--- config.mk ---
export PLATFORM = asap7
export DESIGN_NAME = stack_ctrl
export DESIGN_NICKNAME = d
export VERILOG_FILES = /design/src/rtl/stack_ctrl.sv
export SDC_FILE = /design/constraint.sdc
export NUM_CORES = 1
export LEC_CHECK = 0
export BUFFER_PORTS_ARGS = -buffer_cell BUFx2_ASAP7_75t_R
export CAP_MARGIN = 20
export CORE_MARGIN = 1
export CORE_UTILIZATION = 45
export CORNER = TC
export CTS_CLUSTER_SIZE = 24
export DETAILED_ROUTE_END_ITERATION = 10
export PLACE_DENSITY = 0.81
export SKIP_CTS_REPAIR_TIMING = 1
export SLEW_MARGIN = 20
export SYNTH_ARGS = -nofsm -noshare
export SYNTH_HDL_FRONTEND = slang
export SYNTH_SLANG_ARGS = --single-unit
--- constraint.sdc ---
# times in ps, capacitances in fF
create_clock -name clk -period 310 [get_ports clk]
set_input_delay 62 -clock clk [delete_from_list [all_inputs] [get_ports clk]]
set_output_delay 62 -clock clk [all_outputs]
set_load 5 [all_outputs]
--- src/rtl/stack_ctrl.sv ---
// Command controller for a pair of hardware stacks: accepts PUSH/POP/PEEK/MOVE
// commands, sequences the stack strobes and returns one response per command.
module stack_ctrl (
  input  logic       clk,
  input  logic       rst_n,
  input  logic       cmd_valid,
  output logic       cmd_ready,
  input  logic [1:0] cmd_op,
  input  logic       cmd_sel,
  input  logic [7:0] cmd_data,
  output logic       rsp_valid,
  input  logic       rsp_ready,
  output logic [7:0] rsp_data,
  output logic       rsp_err,
  output logic       stack_select,
  output logic       push,
  output logic       pop,
  output logic [7:0] st_data,
  input  logic [7:0] st_q,
  input  logic [1:0] st_empty,
  input  logic [1:0] st_full,
  output logic [7:0] err_count
);

  typedef enum logic [2:0] {
    IDLE  = 3'd0,
    SEL   = 3'd1,
    EXEC  = 3'd2,
    MPUSH = 3'd3,
    RESP  = 3'd4
  } state_t;

  localparam logic [1:0] OP_PUSH = 2'b00;
  localparam logic [1:0] OP_POP  = 2'b01;
  localparam logic [1:0] OP_PEEK = 2'b10;
  localparam logic [1:0] OP_MOVE = 2'b11;

  state_t     state;
  state_t     state_next;
  logic [1:0] op_q;
  logic       sel_q;
  logic [7:0] data_q;
  logic       exec_ok;
  logic       accept;

  assign accept = cmd_valid && cmd_ready;

  // Whether the latched command can proceed, judged on the stacks' own flags.
  always_comb begin
    exec_ok = 1'b0;
    case (op_q)
      OP_PUSH: exec_ok = !st_full[sel_q];
      OP_POP:  exec_ok = !st_empty[sel_q];
      OP_PEEK: exec_ok = !st_empty[sel_q];
      OP_MOVE: exec_ok = !st_empty[sel_q] && !st_full[~sel_q];
      default: exec_ok = 1'b0;
    endcase
  end

  always_ff @(posedge clk or negedge rst_n) begin
    if (!rst_n) state <= IDLE;
    else        state <= state_next;
  end

  always_comb begin
    state_next = state;
    case (state)
      IDLE:    if (cmd_valid) state_next = SEL;
      SEL:     state_next = EXEC;
      EXEC:    state_next = (op_q == OP_MOVE && exec_ok) ? MPUSH : RESP;
      MPUSH:   state_next = RESP;
      RESP:    if (rsp_ready) state_next = IDLE;
      default: state_next = IDLE;
    endcase
  end

  // Strobes depend only on state, latched fields and stack flags.
  always_comb begin
    cmd_ready = 1'b0;
    rsp_valid = 1'b0;
    push      = 1'b0;
    pop       = 1'b0;
    st_data   = 8'h00;
    case (state)
      IDLE: cmd_ready = 1'b1;
      EXEC: begin
        if (exec_ok) begin
          if (op_q == OP_PUSH) begin
            push    = 1'b1;
            st_data = data_q;
          end
          if (op_q == OP_POP || op_q == OP_MOVE) pop = 1'b1;
        end
      end
      MPUSH: begin
        push    = 1'b1;
        st_data = rsp_data;
      end
      RESP: rsp_valid = 1'b1;
      default: ;
    endcase
  end

  // MOVE parks the popped byte in rsp_data so MPUSH can replay it.
  always_ff @(posedge clk or negedge rst_n) begin
    if (!rst_n) begin
      op_q         <= 2'b00;
      sel_q        <= 1'b0;
      data_q       <= 8'h00;
      stack_select <= 1'b0;
      rsp_data     <= 8'h00;
      rsp_err      <= 1'b0;
      err_count    <= 8'h00;
    end else begin
      if (state == IDLE && accept) begin
        op_q         <= cmd_op;
        sel_q        <= cmd_sel;
        data_q       <= cmd_data;
        stack_select <= cmd_sel;
      end
      if (state == EXEC) begin
        if (exec_ok) begin
          rsp_err  <= 1'b0;
          rsp_data <= (op_q == OP_PUSH) ? data_q : st_q;
          if (op_q == OP_MOVE) stack_select <= ~sel_q;
        end else begin
          rsp_err  <= 1'b1;
          rsp_data <= 8'h00;
          if (err_count != 8'hFF) err_count <= err_count + 8'd1;
        end
      end
    end
  end

endmodule

Word-level counts from Yosys, hierarchy flattened

Cells that the tools add are included.
W data, S select, Z words.

Add/subtract/negate cells: 1
$lt $le $gt $ge: 2
Eq/ne operators: 10
Multiplexer cells: 29
Bitwise logic cells: 2
Reductions and logical operators: 13

Operator list:

| kind                  | number |
|---|---|
| $mux W8               | 4 |
| $mux W1               | 18 |
| $pmux W8 S2           | 1 |
| $pmux W3 S5           | 1 |
| $mux W3               | 3 |
| $add A8 B1 Y8 const B | 1 |
| $ne A8 B8 Y1 const B  | 1 |
| $eq A3 B2 Y1 const B  | 2 |
| $eq A2 B2 Y1 const B  | 2 |
| $logic_and A1 B1 Y1   | 4 |
| $lt A1 B2 Y1 const B  | 2 |
| $ne A2 B2 Y1 const B  | 2 |
| $eq A3 B1 Y1 const B  | 1 |
| $eq A3 B3 Y1 const B  | 1 |
| $logic_not A1 Y1      | 3 |
| $logic_not A3 Y1      | 1 |
| $pmux W1 S3           | 1 |
| $reduce_and A3 Y1     | 1 |
| $eq A2 B1 Y1 const B  | 1 |
| $logic_not A2 Y1      | 1 |
| $not A1 Y1            | 2 |
| $pmux W1 S2           | 1 |
| $reduce_and A2 Y1     | 1 |
| $reduce_or A2 Y1      | 1 |
| $logic_or A1 B1 Y1    | 1 |

Register bits after elaboration: 32
Input bits: 27
Output and inout bits: 30
Word-level logic and storage cells: 65

Logic depth before layout (Yosys ltp)

Gate-level depths: netlist (run 1).

Depth in word-level cells: 9
Gate-level depth with buffers: 6
Depth with buffers taken out: 5

Worst setup path after synthesis (run 1)

No wires, ideal clock.

Path kind: register to output
From: reg op_q[0]
To: out pop
Data arrival time: 257.2 ps
Data required time: 248.0 ps
Path slack: -9.2 ps
Stages on the path, launching flop included: 7
Buffers on the path: 1
Cell sequence: DFFASRHQNx1 -> NAND2x2 -> AO211x2 -> AND2x4 -> AO21x1 -> BUFx3 -> NOR2x1

Longest elaborated chain between the ends: 5
Elaborated cells on any way between the ends: 10
Classes of those cells: eq/ne (3); mux (4); reduce/logical (3)

RTL lines:

| what                                                                    | line   | RTL |
|---|---|---|
| start, declared                                                         | 40     | `logic [1:0] op_q;` |
| start signal, assigned                                                  | 116    | `op_q <= cmd_op;` |
| $eq A2 B1 Y1 (tied with other cells)                                    | 51, 92 |  |
| $reduce_or A2 Y1 (no source line) or $logic_or A1 B1 Y1 (tied branches) | --     |  |
| $pmux W1 S3 or $mux W1 (tied branches)                                  | 51, 92 |  |
| $mux W1 *                                                               | 87     | `if (exec_ok) begin` |
| $mux W1 *                                                               | 84     | `case (state)` |
| end, declared                                                           | 17     | `output logic pop,` |

Every way passes the cells marked *; elsewhere a longest branch is shown, timed or not.

Final worst setup path (run 1)

Same ends and word-level chain as after synthesis.

==> key figures, run 1 <==
Pwr
  • Peak supply drop: approximately 0.0045 V
  • Tot Pwr: just over 0.0006 W
  • Pwr dens: about 18000 mW/mm^2
  • Static Leak: 26.7 nW

Yosys
  • Post-synthesis xor/xnor area fraction: 0.0450
  • Seq/Total Area, Yosys: 0.462
  • Asr flop ratio synth: 1.00
  • Post-synth top area share: 0.462
  • Compound-Gate Fraction of Synth Area: 0.223
  • Top_reg_cell synth: DFFASRHQNx1
  • Simple-Gate Fraction of Synth Area: 0.207
  • Top area cells in the synthesized netlist: DFFASRHQNx1 (46%), OAI22x1 (8.9%), NOR2x1 (5.0%), AO21x1 (4.0%), NAND2x1 (4.0%)
  • Synth Register Bits: 32
  • Post-synth top cells: DFFASRHQNx1 (32), INVx1 (23), OAI22x1 (16), NOR2x1 (15)
  • Syn Area/Cell: 0.150 sq um
  • Netlist cell types: 32
  • Combinational family with the most area after synthesis: compound AO/OA/AOI/OAI gates
  • Cell area after synthesis: 26.3 sq um
  • Post-Syn Instances: 175
  • Count leader, synth: DFFASRHQNx1
  • Yosys warns: 1
  • Adder-Cell Fraction of Synth Area: 0
  • Post-synth top area cell: DFFASRHQNx1

Die
  • Starting density of the core: 0.476
  • Die area: 92.9 sq um
  • Die height: 9.64 um
  • Core area: 55.1 sq um
  • Io pins: between 50 and 60
  • Site Rows: 27
  • DIE WIDTH: 9.64 um

Critical path
  • Crit-path cells: XNOR2x2 -> AO211x2 -> AND2x4 -> AO21x2 -> NOR2x2 -> BUFx6f
  • Critical path endpoint category: output port
  • CP Launch Type: register
  • CP max-delay cell: DFFASRHQNx1
  • Critical path depth: 6
  • R2R cell count: 7
  • Crit-path max FO: 4
  • Worst Path Arrival: 283 ps
  • Crit path buffers/inverters: 1
  • CP delay by family, top: flip-flops
  • Critical path's largest stage delay: about 81 ps
  • CP required: between 200 and 250 ps
  • Type of the worst setup path: reg2out

Drt
  • Antenna-violating nets left: 0
  • Iteration-0 DRC Markers: 53
  • Post-DR wirelength/cell: 1.55 um
  • DR DRC count: 0
  • DRT Pass-1 Iters: 4
  • Number of vias per cell: 5.89
  • Via count: 1937
  • Post-Route WL: between 500 and 600 um

CTS
  • Later-pin clock latency in the skew report: 52 ps
  • Root Buffer: BUFx2
  • Inserted Clock Buffers: 5
  • Reg clk slew, reported paths: 34 ps
  • Longest Clk Path Bufs: 2
  • CTS tree: done
  • TritonCTS Sinks: 32
  • H-Tree Depth: 2

Layout
  • ANT cells: 0
  • Fraction of layout cells with a size suffix above 1: 0.404
  • # nets final: about 300
  • Layout area overhead: 33.0%

Run status
  • Status: complete, but fails checks
  • Violated checks: setup timing

STA
  • Hold_ws: 23.4 ps
  • Fmax: 2900 MHz
  • Final Cycle Share: 1.11
  • Slew HR: 0.566
  • Final Hold Viols: 0
  • Post-route minimum period: 345 ps
  • Final-report setup violation count: 10
  • Worst-Margin Slew: 139 ps
  • Clock Skews: around 5.7 ps
  • Final Worst Setup Slack: -34.9 ps
  • RSZ-0062 raised after global routing: true
  • Count of final max-slew check failures: 0

Global routing
  • Overflow after GRT: 0
  • GRT Overall Usage: 0.0720
  • Largest net degree at the start of global routing: 33
  • First-pass GRT wire length: 829 um
  • Vias in the first global route: 1807

Min path
  • Hold Path Stages: 2
  • Worst hold-check path type: in2reg

Place
  • Hpwl dp: 401 um
  • GPL Wtd Cong: between 0.5 and 0.6
  • IO Port Bufs: 56

Run
  • Max cap viols: 0
final timing paths:
kind,slack [ps],end,from
max,-35,pop,op_q[0]
min in group asynchronous,26,data_q[5],rst_n
max reg2reg,21,err_count[6],sel_q
min reg2reg,61,err_count[7],err_count[7]
max in group asynchronous,250,state[0],rst_n
min,23,op_q[0],cmd_op[0]
power breakdown:
group / leakage, nW / switching (W) / internal (W)
Sequential: 5.59 / 0.0000464 / 0.000163
Clock: 0.827 / 0.0000449 / 0.0000328
Combinational: 20.3 / 0.000185 / 0.000147
cell families (layout without fill, tap and decap cells):
logic type	count (synthesis)	after routing
flip-flops	32	32
AND/OR/NAND/NOR	57	57
other	1	32
buffers and inverters	31	100
AO/OA/AOI/OAI	47	47
XOR/XNOR	7	7
stage by stage:
step | setup TNS, ps | util | worst slack [ps] | cells | area (sq um)
floorplan | -0.0671 | - | -0.0671 | 206 | 27.7
global placement | 0 | 0.608 | 18.9 | 317 | 33.5
detailed placement | 0 | 0.608 | 16.3 | 317 | 33.5
CTS | -445 | 0.621 | -47.7 | 325 | 34.2
global route | -337 | 0.634 | -43.4 | 329 | 34.9
finish | -247 | 0.634 | -34.9 | 329 | 34.9
registers in the layout (all words and copies together) (netlist names):
signal,cells
rsp_err,1
state,3
rsp_data,8
op_q,2
err_count,8
sel_q,1
data_q,8
stack_select,1
routing by layer:
metal,GRT usage,part of all wire,routed length (um)
M5,0.0369,0.074,38
M7,0,0,0
M4,0.0263,0.098,50
M3,0.137,0.47,242
M6,0,0,0
M2,0.155,0.35,179
placed cells by master (no fill, tap or decap), types with 4 or more instances in the layout:
master	netlist	routed
XNOR2x1	4	4
BUFx2	5	51
AND3x1	7	7
BUFx3	2	21
AOI21x1	4	4
AO21x1	12	11
INVx1	23	22
OAI22x1	16	16
OA21x2	8	8
DFFASRHQNx1	32	32
NOR2x1	15	14
AND2x2	4	4
TIEHIx1	1	32
NAND2x1	12	12
layout make-up:
type / count / area (sq um)
clock buffers: 6 / 0.569
clock inverters: 2 / 0.160
fillers: 286 / 20.2
inverters: 24 / 1.08
multi-input cells: 111 / 12.7
flip-flops and latches: 32 / 12.1
well taps: 54 / 1.57
tie cells: 32 / 1.40
repair buffers: 68 / 5.34
(Power assumes the default switching activity.)
==> inputs of run 2 (changes only) <==
--- a/config.mk
+++ b/config.mk
@@ -5,7 +5,7 @@
 export SDC_FILE = /design/constraint.sdc
 export NUM_CORES = 1
 export LEC_CHECK = 0
-export BUFFER_PORTS_ARGS = -buffer_cell BUFx2_ASAP7_75t_R
+export BUFFER_PORTS_ARGS = -buffer_cell BUFx4_ASAP7_75t_R
 export CAP_MARGIN = 20
 export CORE_MARGIN = 1
 export CORE_UTILIZATION = 45
==> run 2 against run 1 <==
  * The run still ends with setup timing unresolved
  * Sequential power about the same
  * Utilization increased by 4.3 points
  * Combinational power increased by 9.0%
  * Global-route usage about the same
  * Setup slack improved by 3.7 ps
  * Largest power group unchanged
  * Critical endpoint unchanged
==> key figures, run 2 (synthesis results as in run 1) <==
Run status
  • Status: complete, but fails checks
  • Violated checks: setup timing

Place
  • Place WS: 13.2 ps (-3.12 ps)
  • Hpwl dp: 402 um (+0.30%)
  • IO Port Bufs: 56 (unchanged)
  • GPL Wtd Cong: 0.515 (+1.1%)

Layout
  • # nets final: 304 (+1.0%)
  • Fillcell total: 281 (-1.7%)
  • Area occupied by multi-input gates: 12.7 sq um (+0.35%)
  • Layout area overhead: 42.1%
  • Most frequent cells in the layout: BUFx4 (46), DFFASRHQNx1 (32), TIEHIx1 (32)
  • ANT cells: 0 (unchanged)
  • Register area: 12.1 sq um (unchanged)
  • Fin util: 0.677 (+0.0434)
  • Fraction of layout cells with a size suffix above 1: 0.410 (+0.00644)
  • Biggest regs: data_q (8), err_count (8), rsp_data (8)
  • Most common cell after layout, fill and taps aside: BUFx4

Pwr
  • Pwr dens: 17800 mW/mm^2 (+0.39%)
  • Peak supply drop: 0.00462 V (+1.9%)
  • Tot Pwr: 0.000664 W (+7.3%)
  • Static Leak: 32.2 nW (+21%)

STA
  • Post-route minimum period: 341 ps (-3.69 ps)
  • Count of final max-slew check failures: 0 (unchanged)
  • Clock Skews: 4.95 ps (-0.753 ps)
  • RSZ-0062 raised after global routing: true
  • Final Hold Viols: 0 (unchanged)
  • Hold_ws: 18.1 ps (-5.32 ps)
  • Worst-Margin Slew: 74.7 ps (-64.3 ps)
  • Fmax: 2930 MHz (+1.1%)
  • Final Worst Setup Slack: -31.2 ps (+3.69 ps)
  • Final-report setup violation count: 10 (unchanged)
  • Final Cycle Share: 1.10 (-0.0119)
  • Slew HR: 0.767 (+0.201)

Drt
  • Antenna-violating nets left: 0 (unchanged)
  • Post-Route WL: 538 um (+5.3%)
  • DRT Pass-1 Iters: 3 (-1)
  • DR DRC count: 0 (unchanged)
  • Iteration-0 DRC Markers: 73 (+38%)
  • Via count: 1975 (+2.0%)
  • Post-DR wirelength/cell: 1.62 um (+4.3%)
  • Number of vias per cell: 5.95 (+1.0%)

Global routing
  • GRT Overall Usage: 0.0724 (+0.000401)
  • M2 usage: 0.161 (+0.00546)
  • Gr busiest metal: M2
  • Largest net degree at the start of global routing: 33 (unchanged)
  • First-pass GRT wire length: 836 um (+0.84%)
  • M4 Usage GRT: 0.0272 (+0.000906)
  • M3 usage: 0.139 (+0.00209)
  • Vias in the first global route: 1797 (-0.55%)
  • Overflow after GRT: 0 (unchanged)

Die
  • DIE WIDTH: 9.64 um (unchanged)
  • Core area: 55.1 sq um (unchanged)
  • Starting density of the core: 0.476 (unchanged)
  • Io pins: 57 (unchanged)
  • Die height: 9.64 um (unchanged)
  • Site Rows: 27 (unchanged)
  • Die area: 92.9 sq um (unchanged)

Critical path
  • R2R cell count: 7 (unchanged)
  • Crit path buffers/inverters: 2 (+1)
  • Worst setup endpoint: pop
  • CP max-delay cell: DFFASRHQNx1
  • Critical path endpoint category: output port
  • R2R Setup Slk: 20 ps (about the same)
  • Worst Path Arrival: 279 ps (-4 ps)
  • Critical path's largest stage delay: 79 ps (-2 ps)
  • CP Launch Type: register
  • CP delay by family, top: flip-flops
  • Type of the worst setup path: reg2out
  • Critical path depth: 6 (unchanged)
  • Reg2Reg Launch Point: sel_q
  • Crit-path cells: INVx2 -> AOI211x1 -> NAND2x1 -> AO21x2 -> NOR2x2 -> BUFx6f
  • Worst flop-to-flop path endpoint: err_count[6]
  • CP required: 248 ps (about the same)
  • Worst setup path startpoint: sel_q
  • Crit-path max FO: 5 (+1)

Run
  • Max cap viols: 0 (unchanged)

CTS
  • H-Tree Depth: 2 (unchanged)
  • Root Buffer: BUFx2
  • Inserted Clock Buffers: 5 (unchanged)
  • TritonCTS Sinks: 32 (unchanged)
  • Longest Clk Path Bufs: 2 (unchanged)
  • CTS tree: done
  • Later-pin clock latency in the skew report: 51 ps (-2 ps)
  • Reg clk slew, reported paths: 31 ps (-4 ps)

Min path
  • Worst hold-check path type: in2async
==> run 2: changes by cell type in the layout (fill, tap and decap cells not counted) <==
| cell | delta |
|---|---|
| BUFx2 | -46 |
| BUFx4 | +46 |
| BUFx6f | +9 |
| BUFx3 | -6 |
| BUFx10 | +1 |
| BUFx8 | +1 |
| INVx3 | -1 |
| INVx4 | -1 |
| NAND2x1 | -1 |
| NAND2x2 | +1 |
| OR3x1 | +1 |
| OR3x2 | -1 |
==> run 2: power breakdown <==
group	internal [W]	switching (W)	total (W)
Combinational	0.000171	0.000192	0.000362
Sequential	0.000163	0.0000445	0.000208
Clock	0.0000540	0.0000407	0.0000947
==> run 2: worst min path at each step <==
stage	endpoint	cells after the start
after global placement	err_count[5]	1
after global routing	data_q[2]	1
after floorplan	data_q[0]	0
final	data_q[1]	1
after detailed placement	err_count[7]	1
after CTS	op_q[0]	1
==> run 2: final cells by class <==
type                       count  area share
multi-input combinational    111       0.341
timing repair buffer          71       0.200
tap                           54      0.0422
inverter                      24      0.0289
tie                           32      0.0375
sequential                    32       0.325
clock buffer                   8      0.0254
==> run 2: worst reg2reg max path, delay by kind of cell (launching register included) <==
| kind | cells | stage delay (ps) |
|---|---|---|
| compound gates | 3 | 73 |
| buf+inv | 3 | 87 |
| flops | 1 | 79 |
| simple gates | 1 | 45 |
==> run 2: layer usage <==
layer | vias to the layer above | routed length [um]
M6 | 0 | 0
M5 | 0 | 23
M3 | 136 | 279
M4 | 42 | 51
M7 | - | 0
M2 | 1039 | 183
M1 | 758 | -
==> run 2: per-stage QoR <==
stage | instances | setup TNS, ps | cell area [sq um]
detailed placement | 317 | 0 | 35.1
CTS | 325 | -459 | 36.1
global placement | 317 | 0 | 35.1
finish | 332 | -244 | 37.3
global route | 332 | -363 | 37.3
floorplan | 206 | -0.0671 | 27.7
==> inputs of run 3 (changes only) <==
--- a/config.mk
+++ b/config.mk
@@ -5,6 +5,7 @@
 export SDC_FILE = /design/constraint.sdc
 export NUM_CORES = 1
 export LEC_CHECK = 0
+export ABC_AREA = 1
 export BUFFER_PORTS_ARGS = -buffer_cell BUFx4_ASAP7_75t_R
 export CAP_MARGIN = 20
 export CORE_MARGIN = 1
@@ -12,7 +13,7 @@
 export CORNER = TC
 export CTS_CLUSTER_SIZE = 24
 export DETAILED_ROUTE_END_ITERATION = 10
-export PLACE_DENSITY = 0.81
+export PLACE_DENSITY = 0.8
 export SKIP_CTS_REPAIR_TIMING = 1
 export SLEW_MARGIN = 20
 export SYNTH_ARGS = -nofsm -noshare
==> run 3 against run 2 <==
  * Register-to-register slack better by 13 ps
  * Final cell count increased by 14%
  * Critical endpoint is now st_data[0]
  * Clock-buffer cell count decreased by 1
  * The flow still finishes with violations (setup timing)
  * Sequential cell count stayed put
  * Global-route usage fell by 0.13 points
  * Clock power is 20% lower
  * Highest routed layer unchanged
  * Utilization down 5.6 points
==> key figures, run 3 <==
Run status
  • Status: complete, but fails checks
  • Violated checks: setup timing

Critical path
  • Type of the worst setup path: reg2out
  • Worst Path Arrival: 283 ps (+4 ps)
  • CP required: 248 ps (about the same)
  • Crit-path max FO: 8 (+3)
  • CP Launch Type: register
  • Critical path endpoint category: output port

Drt
  • Number of vias per cell: 5.69 (-4.3%)
  • Post-Route WL: 568 um (+5.6%)
  • Post-DR wirelength/cell: 1.50 um (-7.5%)
  • DR DRC count: 0 (unchanged)
  • Antenna-violating nets left: 0 (unchanged)
  • Iteration-0 DRC Markers: 29 (-60%)
  • Via count: 2157 (+9.2%)
  • DRT Pass-1 Iters: 3 (unchanged)

Layout
  • Biggest regs: data_q (8), err_count (8), rsp_data (8)
  • Layout area overhead: 35.4%
  • ANT cells: 0 (unchanged)
  • Most common cell after layout, fill and taps aside: BUFx4
  • Final Non-Filler Cells: 379 (+14%)
  • Most frequent cells in the layout: BUFx4 (46), DFFASRHQNx1 (32), TIEHIx1 (32)
  • # nets final: 345 (+13%)
  • Post-route design area: 41.0 sq um (+9.8%)
  • Fraction of layout cells with a size suffix above 1: 0.354 (-0.0558)

Place
  • Hpwl dp: 458 um (+14%)
  • Place WS: 13.0 ps (-0.185 ps)
  • Placed Cells: 363 (+15%)
  • GPL Wtd Cong: 0.507 (-1.6%)
  • Placed Area: 39.0 sq um (+11%)
  • IO Port Bufs: 56 (unchanged)

Die
  • Starting density of the core: 0.458 (-0.0182)
  • Io pins: 57 (unchanged)
  • Site Rows: 30 (+11%)
  • Core area: 66.0 sq um (+20%)
  • Die height: 10.2 um (+5.8%)
  • DIE WIDTH: 10.2 um (+5.8%)
  • Die area: 104 sq um (+12%)

STA
  • Worst-Margin Slew: 83.7 ps (+9.01 ps)
  • Final-report setup violation count: 10 (unchanged)
  • Final Cycle Share: 1.11 (+0.0140)
  • Clock Skews: 5.47 ps (+0.523 ps)
  • Count of final max-slew check failures: 0 (unchanged)
  • Setup_tns: -316 ps (-71.7 ps)
  • Final Worst Setup Slack: -35.5 ps (-4.33 ps)
  • Fmax: 2890 MHz (-1.3%)
  • Slew HR: 0.738 (-0.0282)
  • Post-route minimum period: 345 ps (+4.33 ps)
  • RSZ-0062 raised after global routing: true
  • Final Hold Viols: 0 (unchanged)

Pwr
  • Static Leak: 32.3 nW (+0.32%)
  • Peak supply drop: 0.00521 V (+13%)
  • Tot Pwr: 0.000880 W (+33%)
  • Pwr dens: 21500 mW/mm^2 (+21%)

CTS
  • Reg clk slew, reported paths: 32 ps (about the same)
  • H-Tree Depth: 2 (unchanged)
  • TritonCTS Sinks: 32 (unchanged)
  • Root Buffer: BUFx2
  • Longest Clk Path Bufs: 2 (unchanged)
  • CTS tree: done
  • Inserted Clock Buffers: 5 (unchanged)
  • Later-pin clock latency in the skew report: 52 ps (about the same)

Global routing
  • GRT Overall Usage: 0.0711 (-0.00126)
  • Largest net degree at the start of global routing: 33 (unchanged)
  • Overflow after GRT: 0 (unchanged)
  • First-pass GRT wire length: 926 um (+11%)
  • Vias in the first global route: 2013 (+12%)

Min path
  • Worst hold-check path type: in2async

Yosys
  • Synth Register Bits: 32 (unchanged)
  • Post-synth top cells: DFFASRHQNx1 (32), NOR2x1 (27), INVx1 (25), AO21x1 (23), NAND2x1 (21)
  • Top_reg_cell synth: DFFASRHQNx1
  • Cell area after synthesis: 30.3 sq um (+15%)
  • Asr flop ratio synth: 1.00 (unchanged)
  • Post-synth top area cell: DFFASRHQNx1
  • Top area cells in the synthesized netlist: DFFASRHQNx1 (40%), NOR2x1 (7.8%), OAI21x1 (7.3%), AO21x1 (6.6%), NAND2x1 (6.1%)
  • Seq/Total Area, Yosys: 0.401 (-0.0612)
  • Post-Syn Instances: 215 (+23%)
  • Syn Area/Cell: 0.141 sq um (-6.2%)
  • Netlist cell types: 28 (-13%)
  • Yosys warns: 1 (unchanged)
  • Count leader, synth: DFFASRHQNx1
  • Post-synth top area share: 0.401 (-0.0612)

Run
  • Max cap viols: 0 (unchanged)
==> run 3: changes by cell type after synthesis, moves of 4 or more <==
cell     change
AO21x1      +11
INVx2        +4
NAND2x1      +9
NAND3x1      +5
NOR2x1      +12
NOR2x2       +7
OA21x2       -8
OAI21x1     +18
OAI22x1      -8
OR2x2        -4
XNOR2x1      -4
XOR2x2       +7
==> run 3: cell type report <==
cell class | instances | area, sq um
multi-input cells | 142 | 15.6
inverters | 32 | 1.66
well taps | 60 | 1.75
clock buffers | 7 | 0.642
flip-flops and latches | 32 | 12.1
clock inverters | 1 | 0.0729
fillers | 356 | 25.1
repair buffers | 73 | 7.70
tie cells | 32 | 1.40
==> run 3: logic make-up (layout without fill, tap and decap cells) <==
| logic type | after synthesis | count (layout) | share of synthesized area |
|---|---|---|---|
| flip-flops | 32 | 32 | 0.401 |
| AO/OA/AOI/OAI | 56 | 56 | 0.202 |
| buffers and inverters | 40 | 113 | 0.0853 |
| AND/OR/NAND/NOR | 78 | 78 | 0.267 |
| other | 1 | 32 | 0.00145 |
| XOR/XNOR | 8 | 8 | 0.0429 |
==> run 3: layer usage <==
metal | routed length (um) | GRT usage
M6 | 0 | 0
M4 | 47 | 0.0252
M3 | 278 | 0.139
M7 | 0 | 0
M2 | 209 | 0.159
M5 | 32 | 0.0267
==> run 3: worst paths after layout <==
path                              from      endpoint  slack (ps)  cells after the start
max                              sel_q    st_data[0]         -35                      8
min                              rst_n     data_q[5]          14                      1
max reg2reg                    op_q[1]   rsp_data[0]          33                     10
min reg2reg                    rsp_err       rsp_err          56                      1
max in group asynchronous        rst_n  err_count[3]         262                      1
min in group clk           cmd_data[0]     data_q[0]          32                      2
==> run 3: stage by stage <==
step / hold slack (ps) / utilization
after floorplan: 40.8 / -
after global placement: 57.2 / 0.590
after detailed placement: 57.7 / 0.590
after CTS: 17.3 / 0.601
after global routing: 12.6 / 0.621
final: 13.9 / 0.621
==> run 3: where the power goes <==
part | internal [W] | leakage, nW | switching (W)
clock network | 0.0000343 | 0.793 | 0.0000412
logic | 0.000244 | 26.2 | 0.000324
registers | 0.000185 | 5.35 | 0.0000519
==> run 3: critical path, cell delays in order, from the launching register on <==
cell and delay, ps:
DFFASRHQNx1 65, BUFx6f 30, INVx8 11, NAND2x2 12
NAND3x1 21, NOR2x1 21, INVx3 23, OAI22x1 20
BUFx6f 24
